$ cat config.mk
export PLATFORM = asap7
export DESIGN_NAME = ctrl_sequencer_flat
export DESIGN_NICKNAME = d
export VERILOG_FILES = /design/src/rtl/ctrl_sequencer_if.sv /design/src/rtl/ctrl_sequencer.sv /design/src/flat_wrapper.sv
export SDC_FILE = /design/constraint.sdc
export NUM_CORES = 1
export LEC_CHECK = 0
export ABC_AREA = 1
export BUFFER_PORTS_ARGS = -buffer_cell BUFx2_ASAP7_75t_R
export CORE_ASPECT_RATIO = 1.4
export CORE_UTILIZATION = 35
export CORNER = TC
export DETAILED_ROUTE_END_ITERATION = 10
export PLACE_DENSITY = 0.65
export SLEW_MARGIN = 10
export SYNTH_ARGS = -nofsm -noshare
export SYNTH_HDL_FRONTEND = slang
export SYNTH_SLANG_ARGS = --single-unit
$ cat constraint.sdc
# times in ps, capacitances in fF
create_clock -name clock -period 410 [get_ports clock]
set_input_delay 41 -clock clock [delete_from_list [all_inputs] [get_ports clock]]
set_output_delay 41 -clock clock [all_outputs]
set_load 5 [all_outputs]
$ cat src/rtl/ctrl_sequencer_if.sv
// Control bus between the hardwired sequencer and the mini CPU datapath.
// master = sequencer (drives strobes), slave = datapath/memory side.
interface ctrl_sequencer_if;
   logic [4:0] opcode;
   logic       mem_ready;
   logic       PCout, PCin, IncPC;
   logic       MARin, MDRin, MDRout, IRin;
   logic       Yin, Zin, Zlowout, Cout;
   logic       Read, Write;
   logic       Gra, Grb, Grc, Rin, Rout, BAout;
   logic [1:0] alu_op;
   logic       run, fault;

   modport master (
      input  opcode, mem_ready,
      output PCout, PCin, IncPC, MARin, MDRin, MDRout, IRin,
             Yin, Zin, Zlowout, Cout, Read, Write,
             Gra, Grb, Grc, Rin, Rout, BAout, alu_op, run, fault
   );

   modport slave (
      output opcode, mem_ready,
      input  PCout, PCin, IncPC, MARin, MDRin, MDRout, IRin,
             Yin, Zin, Zlowout, Cout, Read, Write,
             Gra, Grb, Grc, Rin, Rout, BAout, alu_op, run, fault
   );
endinterface

$ cat src/rtl/ctrl_sequencer.sv
// Hardwired Moore control unit: fetch/decode/execute T-states with
// memory-ready handshake, halt and sticky memory-timeout fault.
module ctrl_sequencer #(
   parameter int unsigned MEM_WAIT_MAX = 15,
   parameter int unsigned WCNT_W       = 4
) (
   input logic              clock,
   input logic              clear,
   ctrl_sequencer_if.master bus
);

   typedef enum logic [3:0] {
      S_RST, S_T0, S_T1, S_T2, S_T3, S_T4, S_T5, S_T6, S_T7, S_HALT, S_FAULT
   } state_t;

   typedef enum logic [2:0] {
      C_NOP, C_HALT, C_ALU, C_IMM, C_LDI, C_LD, C_ST
   } cls_t;

   typedef struct packed {
      logic       PCout, PCin, IncPC, MARin, MDRin, MDRout, IRin;
      logic       Yin, Zin, Zlowout, Cout, Read, Write;
      logic       Gra, Grb, Grc, Rin, Rout, BAout;
      logic [1:0] alu_op;
      logic       run, fault;
   } ctrl_t;

   state_t            state, state_nxt;
   cls_t              cls, cls_nxt, dec_cls;
   logic [1:0]        aop, aop_nxt, dec_aop;
   logic [WCNT_W-1:0] wcnt, wcnt_nxt;
   logic              in_wait;
   ctrl_t             ctrl_q;

   // Strobes for a state; class/alu code are registers latched at end of T2.
   function automatic ctrl_t ctrl_of(state_t s, cls_t c, logic [1:0] a);
      ctrl_t k;
      k = '0;
      case (s)
         S_T0: begin k.PCout = 1'b1; k.MARin = 1'b1; k.IncPC = 1'b1; k.Zin = 1'b1; end
         S_T1: begin k.Zlowout = 1'b1; k.PCin = 1'b1; k.Read = 1'b1; k.MDRin = 1'b1; end
         S_T2: begin k.MDRout = 1'b1; k.IRin = 1'b1; end
         S_T3: begin
            if (c == C_ALU || c == C_IMM) begin
               k.Grb = 1'b1; k.Rout = 1'b1; k.Yin = 1'b1;
            end else if (c == C_LDI || c == C_LD || c == C_ST) begin
               k.Grb = 1'b1; k.BAout = 1'b1; k.Yin = 1'b1;
            end
         end
         S_T4: begin
            k.Zin    = 1'b1;
            k.alu_op = a;
            if (c == C_ALU) begin k.Grc = 1'b1; k.Rout = 1'b1; end
            else            k.Cout = 1'b1;
         end
         S_T5: begin
            k.Zlowout = 1'b1;
            if (c == C_LD || c == C_ST) k.MARin = 1'b1;
            else begin k.Gra = 1'b1; k.Rin = 1'b1; end
         end
         S_T6: begin
            k.MDRin = 1'b1;
            if (c == C_LD) k.Read = 1'b1;
            else begin k.Gra = 1'b1; k.Rout = 1'b1; end
         end
         S_T7: begin
            if (c == C_LD) begin k.MDRout = 1'b1; k.Gra = 1'b1; k.Rin = 1'b1; end
            else           k.Write = 1'b1;
         end
         default: k = '0;
      endcase
      k.run   = !(s == S_RST || s == S_HALT || s == S_FAULT);
      k.fault = (s == S_FAULT);
      return k;
   endfunction

   always_comb begin
      dec_cls = C_NOP;
      dec_aop = 2'd0;
      case (bus.opcode)
         5'b00000: dec_cls = C_LD;
         5'b00001: dec_cls = C_LDI;
         5'b00010: dec_cls = C_ST;
         5'b00011: begin dec_cls = C_ALU; dec_aop = 2'd0; end
         5'b00100: begin dec_cls = C_ALU; dec_aop = 2'd1; end
         5'b00101: begin dec_cls = C_ALU; dec_aop = 2'd2; end
         5'b00110: begin dec_cls = C_ALU; dec_aop = 2'd3; end
         5'b01100: begin dec_cls = C_IMM; dec_aop = 2'd0; end
         5'b01101: begin dec_cls = C_IMM; dec_aop = 2'd2; end
         5'b01110: begin dec_cls = C_IMM; dec_aop = 2'd3; end
         5'b11011: dec_cls = C_HALT;
         default:  dec_cls = C_NOP;
      endcase
   end

   assign in_wait = (state == S_T1) ||
                    (state == S_T6 && cls == C_LD) ||
                    (state == S_T7 && cls == C_ST);

   always_comb begin
      state_nxt = state;
      cls_nxt   = cls;
      aop_nxt   = aop;
      wcnt_nxt  = '0;
      case (state)
         S_RST: state_nxt = S_T0;
         S_T0:  state_nxt = S_T1;
         S_T1:  state_nxt = S_T2;
         S_T2: begin
            state_nxt = S_T3;
            cls_nxt   = dec_cls;
            aop_nxt   = dec_aop;
         end
         S_T3: begin
            if (cls == C_NOP)       state_nxt = S_T0;
            else if (cls == C_HALT) state_nxt = S_HALT;
            else                    state_nxt = S_T4;
         end
         S_T4:  state_nxt = S_T5;
         S_T5:  state_nxt = (cls == C_LD || cls == C_ST) ? S_T6 : S_T0;
         S_T6:  state_nxt = S_T7;
         S_T7:  state_nxt = S_T0;
         default: state_nxt = state;
      endcase
      // Ready on the last allowed cycle still counts as success.
      if (in_wait && !bus.mem_ready) begin
         if (wcnt == WCNT_W'(MEM_WAIT_MAX)) begin
            state_nxt = S_FAULT;
         end else begin
            state_nxt = state;
            wcnt_nxt  = wcnt + 1'b1;
         end
      end
   end

   always_ff @(posedge clock) begin
      if (!clear) begin
         state  <= S_RST;
         cls    <= C_NOP;
         aop    <= 2'd0;
         wcnt   <= '0;
         ctrl_q <= '0;
      end else begin
         state  <= state_nxt;
         cls    <= cls_nxt;
         aop    <= aop_nxt;
         wcnt   <= wcnt_nxt;
         ctrl_q <= ctrl_of(state_nxt, cls_nxt, aop_nxt);
      end
   end

   assign bus.PCout   = ctrl_q.PCout;
   assign bus.PCin    = ctrl_q.PCin;
   assign bus.IncPC   = ctrl_q.IncPC;
   assign bus.MARin   = ctrl_q.MARin;
   assign bus.MDRin   = ctrl_q.MDRin;
   assign bus.MDRout  = ctrl_q.MDRout;
   assign bus.IRin    = ctrl_q.IRin;
   assign bus.Yin     = ctrl_q.Yin;
   assign bus.Zin     = ctrl_q.Zin;
   assign bus.Zlowout = ctrl_q.Zlowout;
   assign bus.Cout    = ctrl_q.Cout;
   assign bus.Read    = ctrl_q.Read;
   assign bus.Write   = ctrl_q.Write;
   assign bus.Gra     = ctrl_q.Gra;
   assign bus.Grb     = ctrl_q.Grb;
   assign bus.Grc     = ctrl_q.Grc;
   assign bus.Rin     = ctrl_q.Rin;
   assign bus.Rout    = ctrl_q.Rout;
   assign bus.BAout   = ctrl_q.BAout;
   assign bus.alu_op  = ctrl_q.alu_op;
   assign bus.run     = ctrl_q.run;
   assign bus.fault   = ctrl_q.fault;

endmodule

$ cat src/flat_wrapper.sv
// flat-port wrapper written by rule: the top's interface ports become plain ports
module ctrl_sequencer_flat 
#(
   parameter int unsigned MEM_WAIT_MAX = 15,
   parameter int unsigned WCNT_W       = 4
)
  (clock, clear, bus_opcode, bus_mem_ready, bus_PCout, bus_PCin, bus_IncPC, bus_MARin, bus_MDRin, bus_MDRout, bus_IRin, bus_Yin, bus_Zin, bus_Zlowout, bus_Cout, bus_Read, bus_Write, bus_Gra, bus_Grb, bus_Grc, bus_Rin, bus_Rout, bus_BAout, bus_alu_op, bus_run, bus_fault);
  ctrl_sequencer_if bus_i ();
  input logic clock;
  input logic clear;
  input wire logic [$bits(bus_i.opcode)-1:0] bus_opcode;
  input wire logic [$bits(bus_i.mem_ready)-1:0] bus_mem_ready;
  output wire logic [$bits(bus_i.PCout)-1:0] bus_PCout;
  output wire logic [$bits(bus_i.PCin)-1:0] bus_PCin;
  output wire logic [$bits(bus_i.IncPC)-1:0] bus_IncPC;
  output wire logic [$bits(bus_i.MARin)-1:0] bus_MARin;
  output wire logic [$bits(bus_i.MDRin)-1:0] bus_MDRin;
  output wire logic [$bits(bus_i.MDRout)-1:0] bus_MDRout;
  output wire logic [$bits(bus_i.IRin)-1:0] bus_IRin;
  output wire logic [$bits(bus_i.Yin)-1:0] bus_Yin;
  output wire logic [$bits(bus_i.Zin)-1:0] bus_Zin;
  output wire logic [$bits(bus_i.Zlowout)-1:0] bus_Zlowout;
  output wire logic [$bits(bus_i.Cout)-1:0] bus_Cout;
  output wire logic [$bits(bus_i.Read)-1:0] bus_Read;
  output wire logic [$bits(bus_i.Write)-1:0] bus_Write;
  output wire logic [$bits(bus_i.Gra)-1:0] bus_Gra;
  output wire logic [$bits(bus_i.Grb)-1:0] bus_Grb;
  output wire logic [$bits(bus_i.Grc)-1:0] bus_Grc;
  output wire logic [$bits(bus_i.Rin)-1:0] bus_Rin;
  output wire logic [$bits(bus_i.Rout)-1:0] bus_Rout;
  output wire logic [$bits(bus_i.BAout)-1:0] bus_BAout;
  output wire logic [$bits(bus_i.alu_op)-1:0] bus_alu_op;
  output wire logic [$bits(bus_i.run)-1:0] bus_run;
  output wire logic [$bits(bus_i.fault)-1:0] bus_fault;
  assign bus_i.opcode = bus_opcode;
  assign bus_i.mem_ready = bus_mem_ready;
  assign bus_PCout = bus_i.PCout;
  assign bus_PCin = bus_i.PCin;
  assign bus_IncPC = bus_i.IncPC;
  assign bus_MARin = bus_i.MARin;
  assign bus_MDRin = bus_i.MDRin;
  assign bus_MDRout = bus_i.MDRout;
  assign bus_IRin = bus_i.IRin;
  assign bus_Yin = bus_i.Yin;
  assign bus_Zin = bus_i.Zin;
  assign bus_Zlowout = bus_i.Zlowout;
  assign bus_Cout = bus_i.Cout;
  assign bus_Read = bus_i.Read;
  assign bus_Write = bus_i.Write;
  assign bus_Gra = bus_i.Gra;
  assign bus_Grb = bus_i.Grb;
  assign bus_Grc = bus_i.Grc;
  assign bus_Rin = bus_i.Rin;
  assign bus_Rout = bus_i.Rout;
  assign bus_BAout = bus_i.BAout;
  assign bus_alu_op = bus_i.alu_op;
  assign bus_run = bus_i.run;
  assign bus_fault = bus_i.fault;
  ctrl_sequencer #(.MEM_WAIT_MAX(MEM_WAIT_MAX), .WCNT_W(WCNT_W)) u_core (.clock(clock), .clear(clear), .bus(bus_i));
endmodule
==> results.txt, run 1 <==
- Summed over all layers, the routed wires come to 516 um.
- The H-tree was split into 2 levels.
- The number of antenna diodes in the final layout is 0.
- Synthesis produced a netlist whose cell count is 286.
* Share of synthesized registers carrying an async set or reset: 0
* Clock Tree Buf Depth: 2
- Primary FF master, synth: DFFHQNx1_ASAP7_75t_R
- The most critical setup path has its endpoint at u_core.bus.Read$_SDFF_PN0_.
* Worst-path clk slew: 23 ps
- The analysis attributes to cell leakage a power of 32.03 nW.
- Average cell area after synthesis: 0.1164 um^2
- Maximum achievable frequency: 2781 MHz
- In the routed design, unresolved DRC markers number 0.
* Via count of the first global-routing pass: 2064
- At the pin with the least slew margin, the transition time is 106.7 ps.
- Final period demand of the worst path: 359.6 ps
* Placed cell area: 36.84 um^2
- OpenSTA, run right after detailed placement, puts the worst setup slack at 50.44 ps.
- The number of buffers and inverters on the critical path is 1.
- Area Growth Syn to Fin: 14.45%
* Status: finished clean
* Critical path's top delay family: simple AND/OR/NAND/NOR gates
- After detailed routing, the number of vias per cell comes to 5.155.
* Slew Viols, Final: 0
- CP Max Fanout: 6
- Hold_ws: 30.86 ps
* Insertion delay to the later sink of the worst-skew pair: 56 ps
- X dimension of the die: 10.24 um
* Skew final: 3.636 ps
* Final routed wire length divided by cell count: 1.293 um
* Count of instances resized after the clock tree is built: 0
- STA classifies the critical path endpoint as a flip-flop.
- The worst register-to-register path ends at u_core.bus.Read$_SDFF_PN0_.
- The global routing stage identified its most utilized layer as M3.
- For this design the ratio of total power to cell area is 8105 nW/um^2.
- The number of cells on the worst reg-to-reg path is 11.
- Biggest area consumer among synthesized cells: DFFHQNx1_ASAP7_75t_R
- The slowest stage of the critical path belongs to the cell DFFHQNx1_ASAP7_75t_R.
* Cell breakdown of the critical path: INVx5 > NAND2x2 > NOR2x2 > AOI21x1 > AOI21x1 > NAND2x1 > OAI21x1 > NAND2x2 > NOR2x2 > NAND2x1 > OAI21x1
- In this design, the stage delay of the slowest critical-path cell is 98 ps.
* Leading cell types by count after synthesis: 53 x NOR2x1_ASAP7_75t_R, 47 x INVx1_ASAP7_75t_R, 34 x DFFHQNx1_ASAP7_75t_R, 34 x NAND2x1_ASAP7_75t_R, 17 x AOI21x1_ASAP7_75t_R
- For flop-to-flop paths, the worst setup slack is 50 ps.
- Flip-flop and latch count after synthesis: 34
- The count of endpoints failing hold in the final timing report was 0.
- Required time at the worst-slack endpoint: 460 ps
- In the global route stage, M4 resource usage came out at 0.01427.
- The cell area that synthesis handed to floorplanning was 33.30 um^2.
- Setup repair after global routing left no endpoint under its margin.
* Startpoint of the lowest-slack register-to-register path: u_core.state[2]$_SDFF_PN0_
* Clock sinks: 34
* Total die area: 138.7 um^2
- Number of hold buffers added after CTS: 0
- The path class of the tightest hold or removal check is in -> reg.
- The critical path is of the reg -> reg type.
* Unique cell type count in the Yosys netlist: 27
* Setup_tns: 0 ps
- In this run the remaining antenna-violating nets after routing total 0.
- Detail Placement HPWL: 447.3 um
- Overall fraction of global-route tracks in use: 0.05139
- Fraction of M3 tracks used by global routing: 0.1194
- Ranked by total cell area, the synthesized netlist is headed by DFFHQNx1_ASAP7_75t_R 30%, NOR2x1_ASAP7_75t_R 14%, NAND2x1_ASAP7_75t_R 8.9%.
- Clock tree synthesis inserted a total of 5 buffers.
* Number of filler cells placed in the layout: 486
- Crit path launch type: flip-flop
- After routing the design area is 38.11 um^2.
* Fraction of layout instances using a drive strength above 1: 0.2571
- Detailed-route via count: 2057
- The core region is 93.08 um^2.
- Drt pass-1 iters: 2
- The number of nets handed over by synthesis was 294.
- Entering global routing, the biggest net connects 15 pins.
- The die is 13.54 um tall.
* CTS Root Cell: BUFx4_ASAP7_75t_R
- Stages on the worst setup path: 11
- For this run, the number of Yosys warnings is 1.
- The total overflow left after global routing is 0.
- Routability-driven placement finished with a final weighted congestion of 0.5335.
- Once layout is complete, the utilization of the core stands at 0.4095.
* Cell row count: 42
* Hold path depth: 2
- Worst ir drop on vdd: 2.454 mV
- Setup Fix Bufs, Post-CTS: 0
- Data arrival time of the worst path: 409 ps
* Final #Nets: 322
- TritonCTS built the clock tree.
- Setup slack on the critical path of the routed design comes to 50.44 ps.
* Remaining max-slew budget at the tightest pin: 0.6665
* Portion of synthesized cell area occupied by the leading cell type: 0.2977
* I/O Buffers: 30
- Of the synthesized area, sequential elements account for 0.2977.
- Boundary Pins: 31
- Of the available clock period, the critical path in the final layout requires 0.8770.
* Setup violation total in the final timing report: 0
* Leading cell type by number of instances after synthesis: NOR2x1_ASAP7_75t_R
- For this configuration, the core starts out at a cell density of 0.3578.
* Number of violations reported at the end of detailed-routing iteration 0: 36
* Wire length of the first global-routing pass: 882 um
- Tracing the worst setup path back leads to its startpoint at u_core.state[2]$_SDFF_PN0_.
- Max-cap violations in this run came to 0.
- M2 track demand over resource: 0.08665
-- where the power goes --
group	total (mW)	switching, mW	internal [mW]
logic	0.0963	0.0652	0.0310
registers	0.118	0.00774	0.110
clock network	0.0951	0.0342	0.0608
-- worst register-to-register path: stages, from the launching register on --
cell and delay, ps:
DFFHQNx1_ASAP7_75t_R 98, INVx5_ASAP7_75t_R 20, NAND2x2_ASAP7_75t_R 23, NOR2x2_ASAP7_75t_R 22
AOI21x1_ASAP7_75t_R 21, AOI21x1_ASAP7_75t_R 33, NAND2x1_ASAP7_75t_R 27, OAI21x1_ASAP7_75t_R 28
NAND2x2_ASAP7_75t_R 29, NOR2x2_ASAP7_75t_R 20, NAND2x1_ASAP7_75t_R 20, OAI21x1_ASAP7_75t_R 14
-- worst min-delay path by stage --
stage                              startpoint                          to
floorplan                               clear  u_core.state[1]$_SDFF_PN0_
detailed placement  u_core.wcnt[1]$_SDFF_PP0_   u_core.wcnt[1]$_SDFF_PP0_
CTS                                     clear  u_core.bus.Cout$_SDFF_PN0_
finish                                  clear  u_core.bus.Cout$_SDFF_PN0_
global route                            clear  u_core.bus.Cout$_SDFF_PN0_
global placement    u_core.wcnt[1]$_SDFF_PP0_   u_core.wcnt[1]$_SDFF_PP0_
-- routing by layer --
layer / wire length [um] / vias to the layer above / share of wire
M7: 0 / - / 0
M6: 0 / 0 / 0
M5: 25 / 0 / 0.048
M4: 30 / 22 / 0.058
M3: 292 / 50 / 0.57
M2: 168 / 1072 / 0.33
M1: - / 913 / -
-- registers in the layout (all words and copies together) (netlist names), 2 cells and up --
signal,count
u_core.aop,2
u_core.bus.alu_op,2
u_core.cls,3
u_core.state,4
u_core.wcnt,4
-- cell usage in the layout, fill, tap and decap left out, drive strengths merged --
| cell type | synthesis | final |
|---|---|---|
| OAI22 | 2 | 2 |
| AOI22 | 1 | 1 |
| NAND3 | 5 | 5 |
| INV | 60 | 60 |
| DFFHQN | 34 | 34 |
| NAND2 | 45 | 45 |
| BUF | 10 | 39 |
| OA21 | 1 | 1 |
| OAI21 | 10 | 10 |
| OR3 | 6 | 6 |
| NOR2 | 63 | 63 |
| AND3 | 13 | 13 |
| AND2 | 5 | 5 |
| NOR3 | 7 | 7 |
| XOR2 | 2 | 2 |
| AO21 | 5 | 5 |
| AOI21 | 17 | 17 |
-- logic make-up (layout without fill, tap and decap cells) --
logic type,count (synthesis),after routing,synth area share
XOR/XNOR,2,2,0.009632
buffers and inverters,70,99,0.1257
flip-flops,34,34,0.2977
AND/OR/NAND/NOR,144,144,0.4431
AO/OA/AOI/OAI,36,36,0.1239
-- through the flow --
step                      instances  power, mW
after CTS                       399     0.3109
final                           399     0.3089
after detailed placement        391     0.2188
after global routing            399     0.3189
after floorplan                 286     0.2088
after global placement          391     0.2183
-- layout make-up --
class | count | area, um^2 | share of cell area
repair buffers | 31 | 2.274 | 0.05968
inverters | 60 | 3.003 | 0.07881
multi-input cells | 182 | 19.20 | 0.5038
clock buffers | 8 | 1.268 | 0.03328
flip-flops and latches | 34 | 9.914 | 0.2601
well taps | 84 | 2.449 | 0.06427
Note: power is estimated with default switching activity, not from simulation.
==> run 2, diff against run 1 <==
CAP_MARGIN = 20   (was unset)
PLACE_DENSITY = 0.67   (was 0.65)
SLEW_MARGIN = 5   (was 10)
clock period = 330 ps   (was 410 ps; I/O delays follow)
==> run 2 against run 1 <==
Against the previous run:
- via count rose by 5.2%
- clock skew fell by 0.71 ps
- combinational power rose by 48%
- final cell count rose by 5.8%
- critical path type unchanged
- flip-flop and latch count did not move
- register-to-register slack got worse by 37 ps
- power rose by 19%
- largest cell class unchanged
- critical path depth rose by 1
- final area rose by 5.5%
- non-clock buffer count rose by 23
- routed wire length rose by 6.2%
==> results.txt, run 2 (synthesis results as in run 1) <==
* Status: finished clean
- Most common cell after layout, fill and taps aside: NOR2x1_ASAP7_75t_R
- The wire length per cell after detailed routing was 1.299 um (+0.41%).
- Number of hold buffers added after CTS: 0 (unchanged)
- Largest registers ranked by flip-flop count: u_core.state: 4 flops, u_core.wcnt: 4 flops, u_core.cls: 3 flops
- Cell breakdown of the critical path: BUFx6f > INVx5 > NAND2x2 > NOR2x2 > AOI21x1 > AOI21x1 > NOR2x2 > NOR2x2 > NAND2x2 > NOR2x2 > NAND2x2 > AOI22x1
* Total die area: 138.7 um^2 (unchanged)
* Core area: 93.08 um^2 (unchanged)
- The min-delay analysis places its worst path in the category in -> reg.
* Skew final: 2.925 ps (-0.7107 ps)
- The maximum number of pins on one net before global-route repair came to 15 (unchanged).
- The critical path's largest stage delay was 54 ps (-44 ps).
- The worst slew margin relative to its limit was 0.7237 (+0.05717).
- The H-tree level count was 2 (unchanged).
- Hold path depth: 4 (+2)
- Detail Placement HPWL: 464.1 um (+3.8%)
- Antenna-violating nets left: 0 (unchanged)
- The count of endpoints failing hold in the final timing report came to 0 (unchanged).
* Max cap viols: 0 (unchanged)
- By instance count, the cell type seen most on the critical path is NOR2x2_ASAP7_75t_R.
* Setup violation total in the final timing report: 0 (unchanged)
* X dimension of the die: 10.24 um (unchanged)
* Power per Cell Area: 9130 nW/um^2 (+13%)
- Wire length of the first global-routing pass: 914 um (+3.6%)
* Drt pass-1 iters: 2 (unchanged)
- The first-iteration detailed-routing DRC count was 21 (-42%).
- Die outline height: 13.54 um (unchanged)
- Kind of capture point of the worst setup path: flip-flop
* Final cell count without fillers: 422 (+5.8%)
- Highest-count cells in the layout ignoring fill and taps: 53 x NOR2x1_ASAP7_75t_R, 47 x INVx1_ASAP7_75t_R, 34 x DFFHQNx1_ASAP7_75t_R, 32 x NAND2x1_ASAP7_75t_R, 30 x BUFx2_ASAP7_75t_R
* Slew of the pin with the lowest slew margin: 88.43 ps (-18.30 ps)
* Clock tree from TritonCTS: done
* Clock Tree Buf Depth: 2 (unchanged)
* Clock sinks: 34 (unchanged)
- Starting Density: 0.3578 (unchanged)
* Data arrival time of the worst path: 359 ps (-50 ps)
- The number of cells traversed by the worst register-to-register path came to 12 (+1).
- The number of diodes added for antenna fixing was 0 (unchanged).
- The all-layer global routing usage came to 0.05294 (+0.001554).
- Drt total wl: 548 um (+6.2%)
- The total number of vias was 2164 (+5.2%).
- The cell row count was 42 (unchanged).
* Final weighted congestion in routability-driven placement: 0.5309 (-0.49%)
* Period Utilization, post-route: 0.9604 (+0.08338)
- Leakage power of the design: 36.57 nW (+14%)
- The critical path is of the reg -> reg type.
* Worst ir drop on vdd: 3.156 mV (+29%)
- The final critical delay including setup and external delays is 316.9 ps (-42.64 ps).
- Boundary Pins: 31 (unchanged)
* CP Max Fanout: 6 (unchanged)
- I/O Buffers: 30 (unchanged)
* CTS Root Cell: BUFx4_ASAP7_75t_R
- The core utilization of the finished layout is 0.4319 (+0.02240).
- Fraction of layout instances using a drive strength above 1: 0.3136 (+0.05647)
* Drt drc: 0 (unchanged)
- Count of placed standard cells including taps: 399 (+2.0%)
- Insertion delay to the later sink of the worst-skew pair: 55 ps (about the same)
* Post-detailed-route via-to-cell ratio: 5.128 (-0.53%)
* Required time at the worst-slack endpoint: 372 ps (-88 ps)
- The global-route congestion overflow total is 0 (unchanged).
* Total clock buffers created by CTS: 5 (unchanged)
- The final net count came to 345 (+7.1%).
- Maximum achievable frequency: 3155 MHz (+13%)
- Slew Viols, Final: 0 (unchanged)
* Worst-path clk slew: 21 ps (-2 ps)
* Crit path launch type: flip-flop
- Via count of the first global-routing pass: 2158 (+4.6%)
- Worst-path cell with the longest stage delay: DFFHQNx1_ASAP7_75t_R
- Area Growth Syn to Fin: 20.71%
run 2: changes by cell type in the layout (fill, tap and decap cells not counted), sizes merged:
cell,previous run,this run
BUF,39,62
run 2: path summary, 6_finish.rpt:
kind | from | to | slack (ps)
setup / recovery | u_core.state[0]$_SDFF_PN0_ | u_core.bus.Rin$_SDFF_PN0_ | 13
hold reg to reg | u_core.wcnt[0]$_SDFF_PP0_ | u_core.wcnt[0]$_SDFF_PP0_ | 65
hold / removal | bus_opcode[4] | u_core.cls[1]$_SDFF_PN0_ | 25
setup reg to reg | u_core.state[0]$_SDFF_PN0_ | u_core.bus.Rin$_SDFF_PN0_ | 13
run 2: cell type report:
type	count	area, um^2
inverters	60	3.018
clock buffers	8	0.8602
flip-flops and latches	34	9.914
repair buffers	54	4.636
multi-input cells	182	19.32
fillers	491	52.88
well taps	84	2.449
run 2: where the power goes:
part | switching, mW | internal [mW] | total (mW)
clock network | 0.0408 | 0.0439 | 0.0847
logic | 0.0918 | 0.0507 | 0.143
registers | 0.00326 | 0.136 | 0.140
run 2: through the flow:
| stage | instance area, um^2 | setup TNS [ps] | power, mW | hold WS (ps) | setup slack, ps |
|---|---|---|---|---|---|
| detailed placement | 37.78 | 0 | 0.2792 | 65.10 | 3.741 |
| CTS | 38.64 | 0 | 0.3606 | 23.72 | 1.359 |
| global route | 40.20 | -7.573 | 0.3797 | 24.46 | -2.794 |
| floorplan | 33.30 | 0 | 0.2594 | 38.01 | 17.27 |
| global placement | 37.78 | 0 | 0.2782 | 64.58 | 4.808 |
| finish | 40.20 | 0 | 0.3670 | 25.41 | 13.08 |
run 2: what timing repair did:
action                     in CTS  in global routing
setup endpoints to repair       0                 11
setup buffers                   0                 15
gates resized for setup         0                  3
run 2: critical path: cells and delay by family (launching register included):
kind,cells,cell delay [ps]
simple gates,7,132
flops,1,54
compound gates,3,75
buf+inv,2,38
run 2: layer usage:
| metal | GRT usage | vias to the layer above | wire, um |
|---|---|---|---|
| M6 | 0 | 0 | 0 |
| M2 | 0.08984 | 1119 | 170 |
| M3 | 0.1259 | 64 | 323 |
| M1 | - | 959 | - |
| M4 | 0.01063 | 22 | 28 |
| M7 | 0 | - | 0 |
| M5 | 0.02673 | 0 | 25 |
==> run 3, diff against run 2 <==
BUFFER_PORTS_ARGS = unset   (was -buffer_cell BUFx2_ASAP7_75t_R)
CORE_ASPECT_RATIO = 0.6   (was 1.4)
DONT_BUFFER_PORTS = 1   (was unset)
PLACE_DENSITY = 0.64   (was 0.67)
==> run 3 against run 2 <==
Against the previous run:
- largest cell class unchanged
- maximum frequency down 1.8%
- largest power group is now registers
- clock skew is 0.40 ps higher
- sequential share of layout area is 2.0 points higher
==> results.txt, run 3 (synthesis results as in run 1) <==
- CTS Root Cell: BUFx4_ASAP7_75t_R
- The clock latency at the later pin of the worst-skew pair came to 56 ps (about the same).
- I/O Buffers: 0 (-100%)
* Detail Placement HPWL: 445.3 um (-4.1%)
- Remaining max-slew budget at the tightest pin: 0.5431 (-0.1806)
- Setup violation total in the final timing report: 0 (unchanged)
* Final weighted congestion in routability-driven placement: 0.5228 (-1.5%)
- The total number of vias came to 2153 (-0.51%).
- The die boundary height is 9.555 um (-29%).
- Category of the most critical setup path: reg -> reg
- Area Growth Syn to Fin: 11.69%
- The deepest clock path buffer count was 2 (unchanged).
* Largest net degree at the start of global routing: 14 (-1)
- M4 WL: 58 um (+110%)
- Slew Viols, Final: 0 (unchanged)
* Worst-path cell with the longest stage delay: DFFHQNx1_ASAP7_75t_R
* Count of placed standard cells including taps: 340 (-15%)
- Wire length on M2: 270 um (+59%)
- Data arrival time of the worst path: 365 ps (+6 ps)
- GR Overflow Total: 0 (unchanged)
- The cell row count is 27 (-36%).
- The highest layer touched by signal routing is M5.
- Clock tree from TritonCTS: done
- Cell breakdown of the critical path: BUFx6f > INVx5 > NOR2x1 > NAND2x1 > OAI21x1 > OAI21x1 > NOR2x1 > NOR2x1 > NAND2x1 > NOR2x2 > AOI21x1 > AOI21x1
* Starting Density: 0.3646 (+0.006855)
- Critical path's top delay family: simple AND/OR/NAND/NOR gates
- Unrepaired setup endpoints after global routing: true
* Most common cell on crit path: NOR2x1_ASAP7_75t_R
- The M3 routed wirelength was 223 um (-31%).
- The CTS sink count was 34 (unchanged).
- The net switching component of the power came to 0.1394 mW (+2.5%).
- The detailed-route wire length is 574 um (+4.7%).
* Skew final: 3.330 ps (+0.4047 ps)
- Final cell count without fillers: 364 (-14%)
* Maximum cell stage delay along the critical path: 55 ps (about the same)
* Number of violations reported at the end of detailed-routing iteration 0: 50 (+140%)
- Antenna-violating nets left: 0 (unchanged)
- Highest-count cells in the layout ignoring fill and taps: 53 x NOR2x1_ASAP7_75t_R, 47 x INVx1_ASAP7_75t_R, 34 x DFFHQNx1_ASAP7_75t_R, 33 x NAND2x1_ASAP7_75t_R, 19 x BUFx3_ASAP7_75t_R
- The share of total power in sequential cells is 0.395 (+0.014).
* Buffering stage count on the worst path with inverters included: 2 (unchanged)
- The pin slew with the least headroom to its limit is 146.2 ps (+57.78 ps).
- Finished Core Util: 0.4072 (-0.02461)
* Worst ir drop on vdd: 1.870 mV (-41%)
- In this run the worst hold path is classified as in -> reg.
- The all-layer global routing usage came to 0.05264 (-0.0003021).
* H-tree depth: 2 (unchanged)
- STA classifies the critical path endpoint as a flip-flop.
* CP Max Fanout: 6 (unchanged)
- The die area is 139.4 um^2 (+0.53%).
- The switching part of the total is 0.3944 (+0.02398).
- The part of the cycle the worst path needs came to 0.9782 (+0.01787).
* Placed cell area: 34.80 um^2 (-7.9%)
- Post-detailed-route via-to-cell ratio: 5.915 (+15%)
- Combinational fraction of design power: 0.384 (-0.004)
- Wire length of the first global-routing pass: 914 um (unchanged)
- Final standard cell area without fillers: 37.19 um^2 (-7.5%)
- The number of max-capacitance violations reported is 0 (unchanged).
- Largest registers ranked by flip-flop count: u_core.state: 4 flops, u_core.wcnt: 4 flops, u_core.cls: 3 flops
* Final #Nets: 317 (-8.1%)
- The number of remaining DRC errors came to 0 (unchanged).
* Final hold vios: 0 (unchanged)
* Cell internal power dissipation: 0.2140 mW (-7.4%)
- Fraction of layout instances using a drive strength above 1: 0.2516 (-0.06200)
* Power per Cell Area: 9502 nW/um^2 (+4.1%)
* Required time at the worst-slack endpoint: 372 ps (about the same)
- Worst-path clk slew: 24 ps (+3 ps)
- Leakage power of the design: 33.06 nW (-9.6%)
- The library cell used most frequently in the layout, excluding fill and tap cells, is NOR2x1_ASAP7_75t_R.
* Final routed wire length divided by cell count: 1.577 um (+21%)
* Maximum achievable frequency: 3098 MHz (-1.8%)
- Hold_ws: 7.565 ps (-17.85 ps)
* Crit path launch type: flip-flop
* Core area: 91.33 um^2 (-1.9%)
- The I/O pin count is 31 (unchanged).
* Share of total power in the clock network: 0.221 (-0.010)
* Status: finished clean
- The width of the die came to 14.59 um (+42%).
* Via count of the first global-routing pass: 1914 (-11%)
- The final critical delay including setup and external delays was 322.8 ps (+5.897 ps).
- Drt pass-1 iters: 3 (+1)
- Total clock buffers created by CTS: 5 (unchanged)
- The number of diodes added for antenna fixing is 0 (unchanged).
run 3: cell types whose count changed in the layout (fill, tap and decap cells not counted):
| cell | change |
|---|---|
| BUFx2_ASAP7_75t_R | -28 |
| BUFx3_ASAP7_75t_R | +1 |
| BUFx4f_ASAP7_75t_R | -3 |
| BUFx6f_ASAP7_75t_R | -1 |
| INVx3_ASAP7_75t_R | +2 |
| INVx5_ASAP7_75t_R | +1 |
| NAND2x1_ASAP7_75t_R | +1 |
| NAND2x2_ASAP7_75t_R | -1 |
| NAND3x1_ASAP7_75t_R | -1 |
| NAND3x2_ASAP7_75t_R | +1 |
run 3: repair_timing:
action	4_1_cts	5_1_grt
resized for setup	0	3
setup buffers	0	14
hold endpoints to repair	23	0
hold buffers	2	0
setup endpoints to repair	0	8
run 3: layout make-up:
class                   instances  area (um^2)
fillers                       410        54.14
well taps                      54        1.575
inverters                      60        3.018
clock inverters                 3       0.2479
repair buffers                 26        2.537
multi-input cells             182        19.39
clock buffers                   5       0.5103
flip-flops and latches         34        9.914
run 3: layer usage:
| layer | GRT usage | vias to the layer above |
|---|---|---|
| M1 | - | 903 |
| M2 | 0.1366 | 1107 |
| M3 | 0.08112 | 114 |
| M4 | 0.02233 | 29 |
| M5 | 0.01897 | 0 |
| M6 | 0 | 0 |
| M7 | 0 | - |
run 3: worst paths after layout:
check | depth (start not counted) | slack, ps | end | start
max reg2reg | 12 | 7 | u_core.bus.Gra$_SDFF_PN0_ | u_core.state[0]$_SDFF_PN0_
min reg2reg | 2 | 66 | u_core.wcnt[1]$_SDFF_PP0_ | u_core.wcnt[1]$_SDFF_PP0_
max | 12 | 7 | u_core.bus.Gra$_SDFF_PN0_ | u_core.state[0]$_SDFF_PN0_
min | 4 | 8 | u_core.aop[1]$_SDFF_PN0_ | bus_opcode[4]
run 3: power by group through the flow:
stage / Clock, mW / Sequential (mW) / Combinational, mW
floorplan: 0 / 0.145 / 0.115
global placement: 0 / 0.145 / 0.124
detailed placement: 0 / 0.145 / 0.124
CTS: 0.0790 / 0.140 / 0.126
global route: 0.0832 / 0.140 / 0.142
finish: 0.0780 / 0.140 / 0.136
run 3: tightest hold or removal path, cell delays in order:
cell,delay [ps]
NOR2x1_ASAP7_75t_R,8
AND3x1_ASAP7_75t_R,17
AOI21x1_ASAP7_75t_R,11
NOR2x1_ASAP7_75t_R,9
run 3: through the flow:
step                TNS (ps)  worst slack [ps]  power, mW
finish                     0             7.186     0.3534
global placement           0             7.832     0.2689
global route          -7.292            -3.325     0.3653
CTS                        0            0.8043     0.3447
detailed placement         0             6.678     0.2687
floorplan                  0             17.27     0.2594
